## src/rtl/alu_control_fsm.sv

```systemverilog
// rtl/alu_control_fsm.sv - multi-cycle ALU/datapath control state machine
//
// Purpose: sequences FETCH/DECODE/execute/writeback for a small multi-cycle
// MIPS-style datapath, driving the ALU, memory, register-file and PC controls.
// Ports:
//   clk, rst                  clock, synchronous active-high reset
//   opcode, funct             instruction fields, stable from DECODE to FETCH
//   mem_ready                 memory finishes the current mem_req access
//   isZero, overflow          ALU flags for the current operation
//   alu_op                    ALU operation (ADD/SUB/AND/OR/SLT encodings below)
//   alu_src_a, alu_src_b      ALU operand muxes
//   mem_req, mem_we, iord     memory request, write enable, address select
//   ir_write, pc_write, pc_src instruction-register load, PC load and source
//   reg_write, reg_dst, mem_to_reg  register-file write controls
//   exc                       one-cycle exception pulse
//   state                     current state encoding (debug)

module alu_control_fsm #(
   parameter bit TRAP_ON_OVF = 1'b1
) (
   input  logic       clk,
   input  logic       rst,
   input  logic [5:0] opcode,
   input  logic [5:0] funct,
   input  logic       mem_ready,
   input  logic       isZero,
   input  logic       overflow,
   output logic [2:0] alu_op,
   output logic       alu_src_a,
   output logic [1:0] alu_src_b,
   output logic       mem_req,
   output logic       mem_we,
   output logic       iord,
   output logic       ir_write,
   output logic       pc_write,
   output logic [1:0] pc_src,
   output logic       reg_write,
   output logic       reg_dst,
   output logic       mem_to_reg,
   output logic       exc,
   output logic [3:0] state
);

   localparam logic [2:0] ALU_AND = 3'b000;
   localparam logic [2:0] ALU_OR  = 3'b001;
   localparam logic [2:0] ALU_ADD = 3'b010;
   localparam logic [2:0] ALU_SUB = 3'b110;
   localparam logic [2:0] ALU_SLT = 3'b111;

   typedef enum logic [3:0] {
      S_FETCH    = 4'd0,
      S_DECODE   = 4'd1,
      S_EXEC_R   = 4'd2,
      S_R_WB     = 4'd3,
      S_EXEC_I   = 4'd4,
      S_I_WB     = 4'd5,
      S_MEM_ADDR = 4'd6,
      S_MEM_RD   = 4'd7,
      S_MEM_WB   = 4'd8,
      S_MEM_WR   = 4'd9,
      S_BRANCH   = 4'd10,
      S_JUMP     = 4'd11,
      S_EXC      = 4'd12
   } state_t;

   state_t state_q, state_d;
   logic   is_addsub;
   logic   bad_funct;

   always_ff @(posedge clk) begin
      if (rst) state_q <= S_FETCH;
      else     state_q <= state_d;
   end

   always_comb begin
      state_d    = state_q;
      alu_op     = 3'b000;
      alu_src_a  = 1'b0;
      alu_src_b  = 2'b00;
      mem_req    = 1'b0;
      mem_we     = 1'b0;
      iord       = 1'b0;
      ir_write   = 1'b0;
      pc_write   = 1'b0;
      pc_src     = 2'b00;
      reg_write  = 1'b0;
      reg_dst    = 1'b0;
      mem_to_reg = 1'b0;
      exc        = 1'b0;
      is_addsub  = 1'b0;
      bad_funct  = 1'b0;

      case (state_q)
         S_FETCH: begin
            mem_req   = 1'b1;
            alu_src_b = 2'b01;
            alu_op    = ALU_ADD;
            if (mem_ready) begin
               ir_write = 1'b1;
               pc_write = 1'b1;
               state_d  = S_DECODE;
            end
         end
         S_DECODE: begin
            // Branch target PC+(imm<<2) is computed speculatively here.
            alu_src_b = 2'b11;
            alu_op    = ALU_ADD;
            case (opcode)
               6'h00:        state_d = S_EXEC_R;
               6'h23, 6'h2B: state_d = S_MEM_ADDR;
               6'h04, 6'h05: state_d = S_BRANCH;
               6'h08:        state_d = S_EXEC_I;
               6'h02:        state_d = S_JUMP;
               default:      state_d = S_EXC;
            endcase
         end
         S_EXEC_R: begin
            alu_src_a = 1'b1;
            case (funct)
               6'h20: begin alu_op = ALU_ADD; is_addsub = 1'b1; end
               6'h22: begin alu_op = ALU_SUB; is_addsub = 1'b1; end
               6'h24: alu_op = ALU_AND;
               6'h25: alu_op = ALU_OR;
               6'h2A: alu_op = ALU_SLT;
               default: begin alu_op = ALU_ADD; bad_funct = 1'b1; end
            endcase
            // Only signed arithmetic can trap; logic ops and SLT never do.
            if (bad_funct || (TRAP_ON_OVF && is_addsub && overflow))
               state_d = S_EXC;
            else
               state_d = S_R_WB;
         end
         S_R_WB: begin
            reg_write = 1'b1;
            reg_dst   = 1'b1;
            state_d   = S_FETCH;
         end
         S_EXEC_I: begin
            alu_src_a = 1'b1;
            alu_src_b = 2'b10;
            alu_op    = ALU_ADD;
            state_d   = (TRAP_ON_OVF && overflow) ? S_EXC : S_I_WB;
         end
         S_I_WB: begin
            reg_write = 1'b1;
            state_d   = S_FETCH;
         end
         S_MEM_ADDR: begin
            // Address arithmetic wraps; overflow is deliberately not a trap.
            alu_src_a = 1'b1;
            alu_src_b = 2'b10;
            alu_op    = ALU_ADD;
            state_d   = (opcode == 6'h23) ? S_MEM_RD : S_MEM_WR;
         end
         S_MEM_RD: begin
            mem_req = 1'b1;
            iord    = 1'b1;
            if (mem_ready) state_d = S_MEM_WB;
         end
         S_MEM_WB: begin
            reg_write  = 1'b1;
            mem_to_reg = 1'b1;
            state_d    = S_FETCH;
         end
         S_MEM_WR: begin
            mem_req = 1'b1;
            mem_we  = 1'b1;
            iord    = 1'b1;
            if (mem_ready) state_d = S_FETCH;
         end
         S_BRANCH: begin
            alu_src_a = 1'b1;
            alu_op    = ALU_SUB;
            pc_src    = 2'b01;
            pc_write  = ((opcode == 6'h04) && isZero) || ((opcode == 6'h05) && !isZero);
            state_d   = S_FETCH;
         end
         S_JUMP: begin
            pc_write = 1'b1;
            pc_src   = 2'b10;
            state_d  = S_FETCH;
         end
         S_EXC: begin
            exc      = 1'b1;
            pc_write = 1'b1;
            pc_src   = 2'b11;
            state_d  = S_FETCH;
         end
         default: state_d = S_FETCH;
      endcase

      // Outputs are forced quiet for the whole reset window, not only after
      // the first reset edge, so a pending MEM_WR cannot keep mem_we high.
      if (rst) begin
         alu_op     = 3'b000;
         alu_src_a  = 1'b0;
         alu_src_b  = 2'b00;
         mem_req    = 1'b0;
         mem_we     = 1'b0;
         iord       = 1'b0;
         ir_write   = 1'b0;
         pc_write   = 1'b0;
         pc_src     = 2'b00;
         reg_write  = 1'b0;
         reg_dst    = 1'b0;
         mem_to_reg = 1'b0;
         exc        = 1'b0;
      end
   end

   assign state = rst ? S_FETCH : state_q;

endmodule

```

## config.mk

```make
export PLATFORM = asap7
export DESIGN_NAME = alu_control_fsm
export DESIGN_NICKNAME = d
export VERILOG_FILES = /design/src/rtl/alu_control_fsm.sv
export SDC_FILE = /design/constraint.sdc
export NUM_CORES = 1
export LEC_CHECK = 0
export BUFFER_PORTS_ARGS = -buffer_cell BUFx2_ASAP7_75t_R
export CORE_MARGIN = 1.5
export CORE_UTILIZATION = 30
export CORNER = WC
export DETAILED_ROUTE_END_ITERATION = 10
export PLACE_DENSITY = 0.64
export SLEW_MARGIN = 40
export SYNTH_ARGS = -nofsm -noshare
export SYNTH_HDL_FRONTEND = slang
export SYNTH_SLANG_ARGS = --single-unit
```

## constraint.sdc

```tcl
# times in ps, capacitances in fF
create_clock -name clk -period 490 [get_ports clk]
set_input_delay 98 -clock clk [delete_from_list [all_inputs] [get_ports clk]]
set_output_delay 98 -clock clk [all_outputs]
set_load 2 [all_outputs]
```

## asap7_excerpts/config.mk

```make
# From asap7/config.mk (excerpt)
# A value set with ?= is a default, which the design's own settings replace.
export DONT_USE_CELLS          = *x1p*_ASAP7* *xp*_ASAP7*
export DONT_USE_CELLS          += SDF* ICG*
export MIN_ROUTING_LAYER       ?= M2
export MIN_CLK_ROUTING_LAYER   ?= M4
export MAX_ROUTING_LAYER       ?= M7
```

## asap7_excerpts/tech.lef

```lef
# From asap7/lef/asap7_tech_1x_201209.lef (excerpt)
LAYER M2
  TYPE ROUTING ;
  DIRECTION HORIZONTAL ;
  WIDTH 0.018 ;
  PITCH 0.045 0.036 ;
END M2
LAYER M3
  TYPE ROUTING ;
  DIRECTION VERTICAL ;
  PITCH 0.036 ;
  WIDTH 0.018 ;
END M3
LAYER M4
  TYPE ROUTING ;
  DIRECTION HORIZONTAL ;
  PITCH 0.048 ;
  WIDTH 0.024 ;
END M4
LAYER M5
  TYPE ROUTING ;
  DIRECTION VERTICAL ;
  PITCH 0.048 ;
  WIDTH 0.024 ;
END M5
LAYER M6
  TYPE ROUTING ;
  DIRECTION HORIZONTAL ;
  PITCH 0.064 ;
  WIDTH 0.032 ;
END M6
LAYER M7
  TYPE ROUTING ;
  DIRECTION VERTICAL ;
  PITCH 0.064 ;
  WIDTH 0.032 ;
  TYPE ROUTING ;
  DIRECTION VERTICAL ;
END M7
# From asap7/lef/asap7sc7p5t_28_R_1x_220121a.lef (excerpt)
SITE asap7sc7p5t
  CLASS CORE ;
  SIZE 0.054 BY 0.270 ;
END asap7sc7p5t
```

## asap7_excerpts/setRC.tcl

```tcl
# From asap7/setRC.tcl (excerpt)
# kohm/um and fF/um, for estimates until the routed wires are extracted.
set_layer_rc -layer M2 -resistance 4.62311E-02 -capacitance 1.84542E-01
set_layer_rc -layer M3 -resistance 3.63251E-02 -capacitance 1.53955E-01
set_layer_rc -layer M4 -resistance 2.03083E-02 -capacitance 1.89434E-01
set_layer_rc -layer M5 -resistance 1.93005E-02 -capacitance 1.71593E-01
set_layer_rc -layer M6 -resistance 1.18619E-02 -capacitance 1.76146E-01
set_layer_rc -layer M7 -resistance 1.25311E-02 -capacitance 1.47030E-01
set_wire_rc -signal -resistance 3.23151E-02 -capacitance 1.73323E-01
set_wire_rc -clock -resistance 5.13971E-02 -capacitance 1.44549E-01
```

## asap7_excerpts/cells.lib

```liberty
/* Parts of the Liberty data used for synthesis and timing (excerpt, values as in the source). It
   holds, for a selection of cell families, the type with the most total area after synthesis. It
   also covers part of the worst setup path after layout. Delay tables are given for some arcs of
   that path. Where several tables fit an arc's edges, the slowest sets its delay; tables that set
   no delay on this path are left out. Units and nominal conditions, the same in each file, are
   given once. Other cells, attributes and tables are omitted. */
/* asap7/lib/NLDM/asap7sc7p5t_AO_RVT_SS_nldm_211120.lib.gz */
library (asap7sc7p5t_AO_RVT_SS_nldm_211120) {
  delay_model : table_lookup;
  capacitive_load_unit (1,ff);
  leakage_power_unit : "1pW";
  time_unit : "1ps";
  voltage_unit : "1V";
  nom_temperature : 100;
  nom_voltage : 0.63;
  operating_conditions (PVT_0P63V_100C) {
    process : 1;
    temperature : 100;
    voltage : 0.63;
  }
  lu_table_template (delay_template_7x7_x1) {
    variable_1 : input_net_transition;
    variable_2 : total_output_net_capacitance;
  }
  cell (AO21x1_ASAP7_75t_R) {
    area : 0.08748;
    leakage_power () {
      value : 1595.57;
    }
    pin (Y) {
      direction : output;
      function : "(A1 * A2) + (B)";
      timing () {
        related_pin : "A1";
        timing_sense : positive_unate;
        timing_type : combinational;
        cell_rise (delay_template_7x7_x1) {
          index_1 ("5, 10, 20, 40, 80, 160, 320");
          index_2 ("0.72, 1.44, 2.88, 5.76, 11.52, 23.04, 46.08");
          values ( \
            "24.5304, 29.7503, 39.3674, 57.954, 94.8345, 168.413, 315.498", \
            "25.7857, 31.0087, 40.6244, 59.2217, 96.1066, 169.678, 316.783", \
            "28.2136, 33.4025, 43.0214, 61.6233, 98.5143, 172.119, 319.191", \
            "32.5675, 37.8214, 47.4855, 66.1337, 103.036, 176.653, 323.738", \
            "39.0299, 44.3527, 54.1674, 73.0159, 109.924, 183.499, 330.598", \
            "48.1095, 53.6806, 63.6344, 82.4647, 119.665, 193.247, 340.393", \
            "60.5537, 66.573, 76.9538, 95.9927, 133.193, 206.819, 354.409" \
          );
        }
      }
    }
    pin (A1) {
      direction : input;
      capacitance : 0.514506;
    }
    pin (A2) {
      direction : input;
      capacitance : 0.528252;
    }
    pin (B) {
      direction : input;
      capacitance : 0.529141;
    }
  }
}
/* asap7/lib/NLDM/asap7sc7p5t_OA_RVT_SS_nldm_211120.lib.gz */
library (asap7sc7p5t_OA_RVT_SS_nldm_211120) {
  lu_table_template (delay_template_7x7_x1) {
    variable_1 : input_net_transition;
    variable_2 : total_output_net_capacitance;
  }
  cell (OA21x2_ASAP7_75t_R) {
    area : 0.10206;
    leakage_power () {
      value : 2495.68;
    }
    pin (Y) {
      direction : output;
      function : "(A1 * B) + (A2 * B)";
    }
    pin (A1) {
      direction : input;
      capacitance : 0.513005;
    }
    pin (A2) {
      direction : input;
      capacitance : 0.542924;
    }
    pin (B) {
      direction : input;
      capacitance : 0.531608;
    }
  }
  cell (OAI21x1_ASAP7_75t_R) {
    area : 0.11664;
    pin (Y) {
      direction : output;
      function : "(!A1 * !A2) + (!B)";
      timing () {
        related_pin : "B";
        timing_sense : negative_unate;
        timing_type : combinational;
        when : "(!A1 * A2)";
        cell_rise (delay_template_7x7_x1) {
          index_1 ("5, 10, 20, 40, 80, 160, 320");
          index_2 ("0.72, 1.44, 2.88, 5.76, 11.52, 23.04, 46.08");
          values ( \
            "8.19309, 10.6471, 15.4318, 24.8415, 43.4322, 80.3532, 154.138", \
            "10.0021, 12.4443, 17.2734, 26.6699, 45.2691, 82.1106, 155.905", \
            "13.127, 16.0985, 20.9088, 30.3401, 48.9148, 85.7386, 159.617", \
            "17.3281, 21.4782, 27.9025, 37.7898, 56.5249, 93.3597, 166.807", \
            "22.5273, 28.4069, 37.5461, 51.2348, 71.7405, 108.416, 181.954", \
            "29.4795, 37.3772, 49.853, 68.9782, 97.3954, 139.059, 212.137", \
            "37.8437, 48.1842, 65.2948, 91.8773, 131.752, 189.849, 273.82" \
          );
        }
      }
    }
    pin (A1) {
      direction : input;
      capacitance : 1.02824;
    }
    pin (A2) {
      direction : input;
      capacitance : 0.874367;
    }
    pin (B) {
      direction : input;
      capacitance : 1.16756;
    }
  }
}
/* asap7/lib/NLDM/asap7sc7p5t_SEQ_RVT_SS_nldm_220123.lib */
library (asap7sc7p5t_SEQ_RVT_SS_nldm_220123) {
  cell (DFFHQNx1_ASAP7_75t_R) {
    area : 0.2916;
    leakage_power () {
      value : 3148.24;
    }
    pin (QN) {
      direction : output;
      function : "IQN";
    }
    pin (CLK) {
      direction : input;
      capacitance : 0.446638;
    }
    pin (D) {
      direction : input;
      capacitance : 0.524726;
    }
    ff (IQN,IQNN) {
      clocked_on : "CLK";
      next_state : "!D";
    }
  }
}
/* asap7/lib/NLDM/asap7sc7p5t_SIMPLE_RVT_SS_nldm_211120.lib.gz */
library (asap7sc7p5t_SIMPLE_RVT_SS_nldm_211120) {
  lu_table_template (delay_template_7x7_x1) {
    variable_1 : input_net_transition;
    variable_2 : total_output_net_capacitance;
  }
  cell (AND4x1_ASAP7_75t_R) {
    area : 0.10206;
    leakage_power () {
      value : 1383.4;
    }
    pin (Y) {
      direction : output;
      function : "(A * B * C * D)";
    }
    pin (A) {
      direction : input;
      capacitance : 0.553061;
    }
    pin (B) {
      direction : input;
      capacitance : 0.510941;
    }
    pin (C) {
      direction : input;
      capacitance : 0.507309;
    }
    pin (D) {
      direction : input;
      capacitance : 0.526481;
    }
  }
  cell (OR3x1_ASAP7_75t_R) {
    area : 0.08748;
    leakage_power () {
      value : 1201.74;
    }
    pin (Y) {
      direction : output;
      function : "(A) + (B) + (C)";
    }
    pin (A) {
      direction : input;
      capacitance : 0.549179;
    }
    pin (B) {
      direction : input;
      capacitance : 0.510903;
    }
    pin (C) {
      direction : input;
      capacitance : 0.511424;
    }
  }
  cell (OR5x1_ASAP7_75t_R) {
    area : 0.11664;
    pin (Y) {
      direction : output;
      function : "(A) + (B) + (C) + (D) + (E)";
      timing () {
        related_pin : "B";
        timing_sense : positive_unate;
        timing_type : combinational;
        cell_fall (delay_template_7x7_x1) {
          index_1 ("5, 10, 20, 40, 80, 160, 320");
          index_2 ("0.72, 1.44, 2.88, 5.76, 11.52, 23.04, 46.08");
          values ( \
            "63.3531, 70.4435, 81.6111, 99.6817, 130.613, 187.711, 299.419", \
            "64.3206, 71.3741, 82.5929, 100.613, 131.57, 188.662, 300.38", \
            "66.0854, 73.1558, 84.3325, 102.435, 133.337, 190.428, 302.153", \
            "69.7528, 76.8357, 87.997, 106.074, 137.014, 194.122, 305.833", \
            "77.7018, 84.7961, 96.0187, 114.054, 145.009, 202.145, 313.858", \
            "89.0034, 96.3263, 107.971, 126.615, 158.249, 215.455, 327.213", \
            "107.093, 114.879, 126.928, 146.015, 177.597, 236.131, 348.375" \
          );
        }
      }
    }
    pin (A) {
      direction : input;
      capacitance : 0.483058;
    }
    pin (B) {
      direction : input;
      capacitance : 0.434739;
    }
    pin (C) {
      direction : input;
      capacitance : 0.433194;
    }
    pin (D) {
      direction : input;
      capacitance : 0.434474;
    }
    pin (E) {
      direction : input;
      capacitance : 0.47167;
    }
  }
}
```

== Yosys cells after proc, flatten, opt, wreduce, memory -nomap -nowiden ==
Index checks and enable logic that the tools add are counted.

* Multiplexer cells: 41
* Reduce and logical (&&, ||, !) cells: 20
* Equal/unequal tests: 26

{| class="wikitable"
|+ Operator list
! operator !! number
|-
| $eq A6 B6 Y1 const B || 7
|-
| $mux W4 || 7
|-
| $pmux W4 S7 || 1
|-
| $mux W1 || 24
|-
| $eq A4 B4 Y1 const B || 5
|-
| $pmux W4 S5 || 1
|-
| $eq A4 B3 Y1 const B || 4
|-
| $eq A6 B3 Y1 const B || 2
|-
| $pmux W2 S3 || 2
|-
| $pmux W3 S4 || 1
|-
| $reduce_or A2 Y1 || 6
|-
| $pmux W3 S3 || 1
|-
| $eq A4 B2 Y1 const B || 2
|-
| $reduce_or A4 Y1 || 2
|-
| $eq A6 B2 Y1 const B || 1
|-
| $eq A6 B4 Y1 const B || 1
|-
| $logic_not A6 Y1 || 1
|-
| $ne A2 B2 Y1 const B || 3
|-
| $reduce_or A3 Y1 || 2
|-
| $reduce_or A5 Y1 || 1
|-
| $eq A4 B1 Y1 const B || 1
|-
| $logic_not A4 Y1 || 1
|-
| $mux W2 || 2
|-
| $logic_and A1 B1 Y1 || 3
|-
| 5 further kinds || 6
|}

* Bits of input ports: 17
* Register bits: 4
* Logic and storage cells: 88

== Logic depth before layout (Yosys ltp) ==
* Depth in word-level cells: 8
* Gate-level depth with buffers: 7
* Mapped depth without buffers: 5

== Least setup slack after synthesis ==
OpenSTA, ideal clock, no wires.

* Path kind: input to output
* Start: in opcode[3]
* End: out pc_write
* Slack: 59.7 ps
* Data arrival time: 332.3 ps
* Cell stages on the path: 5
* Required time: 392.0 ps
* Path through: OR3x1 -> OR5x1 -> OR4x1 -> OAI21x1 -> AO21x1

* Cells in the longest elaborated chain, start to end: 5
* Elaborated cells on any way between the ends: 7
* Classes of those cells: eq/ne (2); mux (2); reduce/logical (3)

{| class="wikitable"
|+ RTL lines
! item !! line !! text
|-
| start: declaration || 23 || <nowiki>input logic [5:0] opcode,</nowiki>
|-
| $eq A6 B3 Y1 || 175 || <nowiki>pc_write = ((opcode == 6'h04) && isZero) || ((opcode == 6'h05) && !isZero);</nowiki>
|-
| $logic_and A1 B1 Y1 || 175 ||
|-
| $logic_or A1 B1 Y1 * || 175 ||
|-
| $pmux W1 S3 * || 93 || <nowiki>case (state_q)</nowiki>
|-
| $mux W1 * || 194 || <nowiki>if (rst) begin</nowiki>
|-
| end: declaration || 35 || <nowiki>output logic pc_write,</nowiki>
|}

Every way passes the cells marked *; elsewhere a longest branch is shown, timed or not.

== Final worst setup path ==
* Start: in opcode[4]
* End: out pc_write

Same word-level chain as after synthesis.

== The excerpt's cells in the synthesized netlist ==
{| class="wikitable"
|+ Instances and area
! cell !! number !! area of all instances (sq um)
|-
| DFFHQNx1 || 4 || 1.166
|-
| AND4x1 || 9 || 0.919
|-
| AO21x1 || 10 || 0.875
|-
| OR3x1 || 10 || 0.875
|-
| OA21x2 || 8 || 0.816
|-
| OAI21x1 || 2 || 0.233
|-
| OR5x1 || 2 || 0.233
|-
| other types (20) || 86 || 7.902
|-
| all cells || 131 || 13.020
|}

== Slew, load and delay along the final worst setup path ==
Loads are pin plus wire capacitance. Wire resistance can move a delay away from a plain table lookup.

* Path kind: input to output
* Input arrival: 98.0 ps

{| class="wikitable"
|+ Arcs
! cell !! pins !! edge in and out !! wire delay to the input (ps) !! input transition (ps) !! output load (fF) !! cell delay (ps) !! output arrival (ps)
|-
| BUFx2 || A -> Y || fall -> fall || 0.1 || 0.2 || 1.13 || 25.1 || 123.1
|-
| OR3x1 || C -> Y || fall -> fall || 0.0 || 13.2 || 1.27 || 49.1 || 172.3
|-
| OR5x1 || B -> Y || fall -> fall || 0.1 || 24.4 || 0.60 || 65.7 || 238.1
|-
| OR4x1 || D -> Y || fall -> fall || 0.0 || 24.2 || 1.59 || 67.7 || 305.8
|-
| OAI21x1 || B -> Y || fall -> rise || 0.2 || 31.8 || 0.72 || 15.6 || 321.6
|-
| AO21x1 || A1 -> Y || rise -> rise || 0.1 || 26.2 || 0.73 || 29.6 || 351.3
|-
| BUFx3 || A -> Y || rise -> rise || 0.1 || 17.8 || 2.25 || 28.3 || 379.6
|}

* Data arrival time: 379.9 ps
* Required time: 392.0 ps
* Slack: 12.1 ps

==> qor.yml <==
drive_above_1_share_pct: 45.1
diodes: 0
routed_via_density: 6.24
drt-initial-drc-count: 67
min_path_type: "in2reg"
num_vias: 1367
synthCells: 131
ys_warn_count: 1
cts_tree: "done"
io_buffers: 37
regMostFlops: "state_q"
grt_max_degree: 24
dpl.cell_count: 211
clk_latency_ps: 51
place_congestion: 0.492
rsz0062_at_grt: "false"
hold_buffers: 0
maxSlewViolCount: 0
ant_nets: 0
ys_seq_area_share_pct: 8.96
die-area_um2: 91.9
slew_headroom_pct: 72.6
fin_util_pct: 42.7
detailed_place_hpwl_um: 273
syn_to_final_growth_pct: 33.0
cts_root_buffer: "BUFx2"
wl_per_cell_um: 1.57
first_global_vias: 1230
syn-cell-area_um2: 13.0
cts.sinks: 4
num_rows: 23
critPathLaunch: "opcode[4]"
critical_path.max_fanout: 2
nNetsFinal: 192
cts_buffers: 3
path_class: "in2out"
drc: 0
arrival_ps: 380
grt_first_pass_wirelength_um: 547
min_from: "rst"
cts_buffer_depth: 2
r2r-start: "state_q[3]$_SDFFE_PP0P_"
largestRegisters: "state_q x4"
core_area_um2: 40.6
clk_pin_slew_ps: 14
synth_nets: 148
post-route-period-util_pct: 97.5
status: "complete, no violations"
cts-htree-levels: 1
period_needed_ps: 478
final_cells: 219
die_width_um: 9.59
start_util_pct: 32.1
fmax_mhz: 2090
finalSetupViolations: 0
drt-total-wl_um: 344
pin_count: 38
drt-pass1-iter-count: 2
grt-ovfl-total: 0
worstMarginPinSlew_ps: 87.7
hold_viol_final: 0
power.leakage_nw: 220
powerDensity_nw_per_um2: 8140
maxCapViolCount: 0
grt_usage_pct: 4.49
endpoint_kind: "primary output"
ys_ff_latch: 4
largest_reg_flops: 4
fin_skew_ps: 2.41
die_height_um: 9.59
synth_area_per_cell_um2: 0.0994
ys_types: 27
peakVddDrop_mv: 2.14
cp.required_ps: 392
start_kind: "input pin"
cells in the final DEF (no fill, tap or decap), types with 3 or more instances in the layout:
master and instances:
AND2x2 4, AND3x1 9, AND4x1 9, AND5x1 4
AO21x1 10, AOI21x1 4, BUFx2 49, BUFx3 3
DFFHQNx1 4, INVx1 17, INVx2 3, NAND2x1 9
NOR2x1 9, OA211x2 4, OA21x2 8, OR3x1 10
OR4x1 3
synth_stat cells:
cell type | instances | area (um2)
AO31x2 | 1 | 0.233
INVx1 | 18 | 0.787
AOI21x1 | 4 | 0.467
NOR2x1 | 9 | 0.787
OAI21x1 | 2 | 0.233
AO21x1 | 10 | 0.875
BUFx6f | 3 | 0.437
AND3x1 | 9 | 0.787
INVx2 | 2 | 0.117
OA211x2 | 4 | 0.467
OR4x1 | 3 | 0.306
BUFx4f | 1 | 0.117
AND5x1 | 4 | 0.467
OA21x2 | 8 | 0.816
XOR2x2 | 1 | 0.160
BUFx2 | 5 | 0.365
AND4x1 | 9 | 0.919
OR5x1 | 2 | 0.233
NAND2x1 | 9 | 0.787
OAI22x1 | 1 | 0.146
OR3x1 | 10 | 0.875
AND2x2 | 4 | 0.350
AO22x1 | 2 | 0.262
XNOR2x2 | 1 | 0.160
DFFHQNx1 | 4 | 1.17
BUFx3 | 3 | 0.262
OA31x2 | 2 | 0.437
timing repair:
action                     4_1_cts  5_1_grt
gates cloned                     0        0
hold endpoints to repair         0        0
setup endpoints to repair        1        4
pin swaps                        1        4
setup buffers                    0        5
gates resized for setup          1        4
stage by stage:
| stage | total power [mW] | area, um2 | setup TNS [ps] | hold slack, ps | worst slack [ps] |
|---|---|---|---|---|---|
| floorplan | 0.114 | 13.0 | 0 | 156 | 59.7 |
| global placement | 0.128 | 16.7 | -0.984 | 160 | -0.984 |
| detailed placement | 0.128 | 16.7 | -3.83 | 156 | -3.83 |
| CTS | 0.136 | 16.9 | 0 | 123 | 0.346 |
| global route | 0.147 | 17.3 | 0 | 125 | 4.75 |
| finish | 0.141 | 17.3 | 0 | 124 | 12.1 |
kinds of logic (layout without fill, tap and decap cells):
kind of cell	Yosys count	after routing	synth area share (%)
AO/OA/AOI/OAI	34	34	30.2
flip-flops	4	4	8.96
buffers and inverters	32	74	16.0
AND/OR/NAND/NOR	59	59	42.3
XOR/XNOR	2	2	2.46
critical path: stages:
cell	delay (ps)
BUFx2	25
OR3x1	49
OR5x1	66
OR4x1	68
OAI21x1	16
AO21x1	30
BUFx3	28
where the power goes:
part	total [mW]	leakage [nW]	internal [mW]	switching, mW
combinational	0.117	206	0.0552	0.0615
sequential	0.0163	11.1	0.0139	0.00240
clock	0.00778	2.83	0.00479	0.00299
total	0.141	220	0.0738	0.0669
per-layer routing:
metal / up-vias / wire length, um / global-route usage [%]
M1: 550 / - / -
M2: 690 / 118 / 8.97
M6: 0 / 0 / 0
M5: 2 / 30 / 2.16
M7: - / 0 / 0
M3: 96 / 162 / 8.92
M4: 29 / 32 / 1.86
path summary, 6_finish.rpt:
path	endpoint	slack [ps]	cells after the start
worst max-delay path	pc_write	12	7
worst min-delay path	state_q[1]$_SDFFE_PP0P_	124	3
worst max register to register	state_q[2]$_SDFFE_PP0P_	94	7
worst min register to register	state_q[1]$_SDFFE_PP0P_	165	3
layout make-up:
cell class	instances	area, um2
inverters	20	0.919
clock buffers	3	0.219
fillers	217	23.3
flip-flops and latches	4	1.17
well taps	46	1.34
repair buffers	51	3.91
multi-input cells	95	9.77
(Power assumes the default switching activity.)
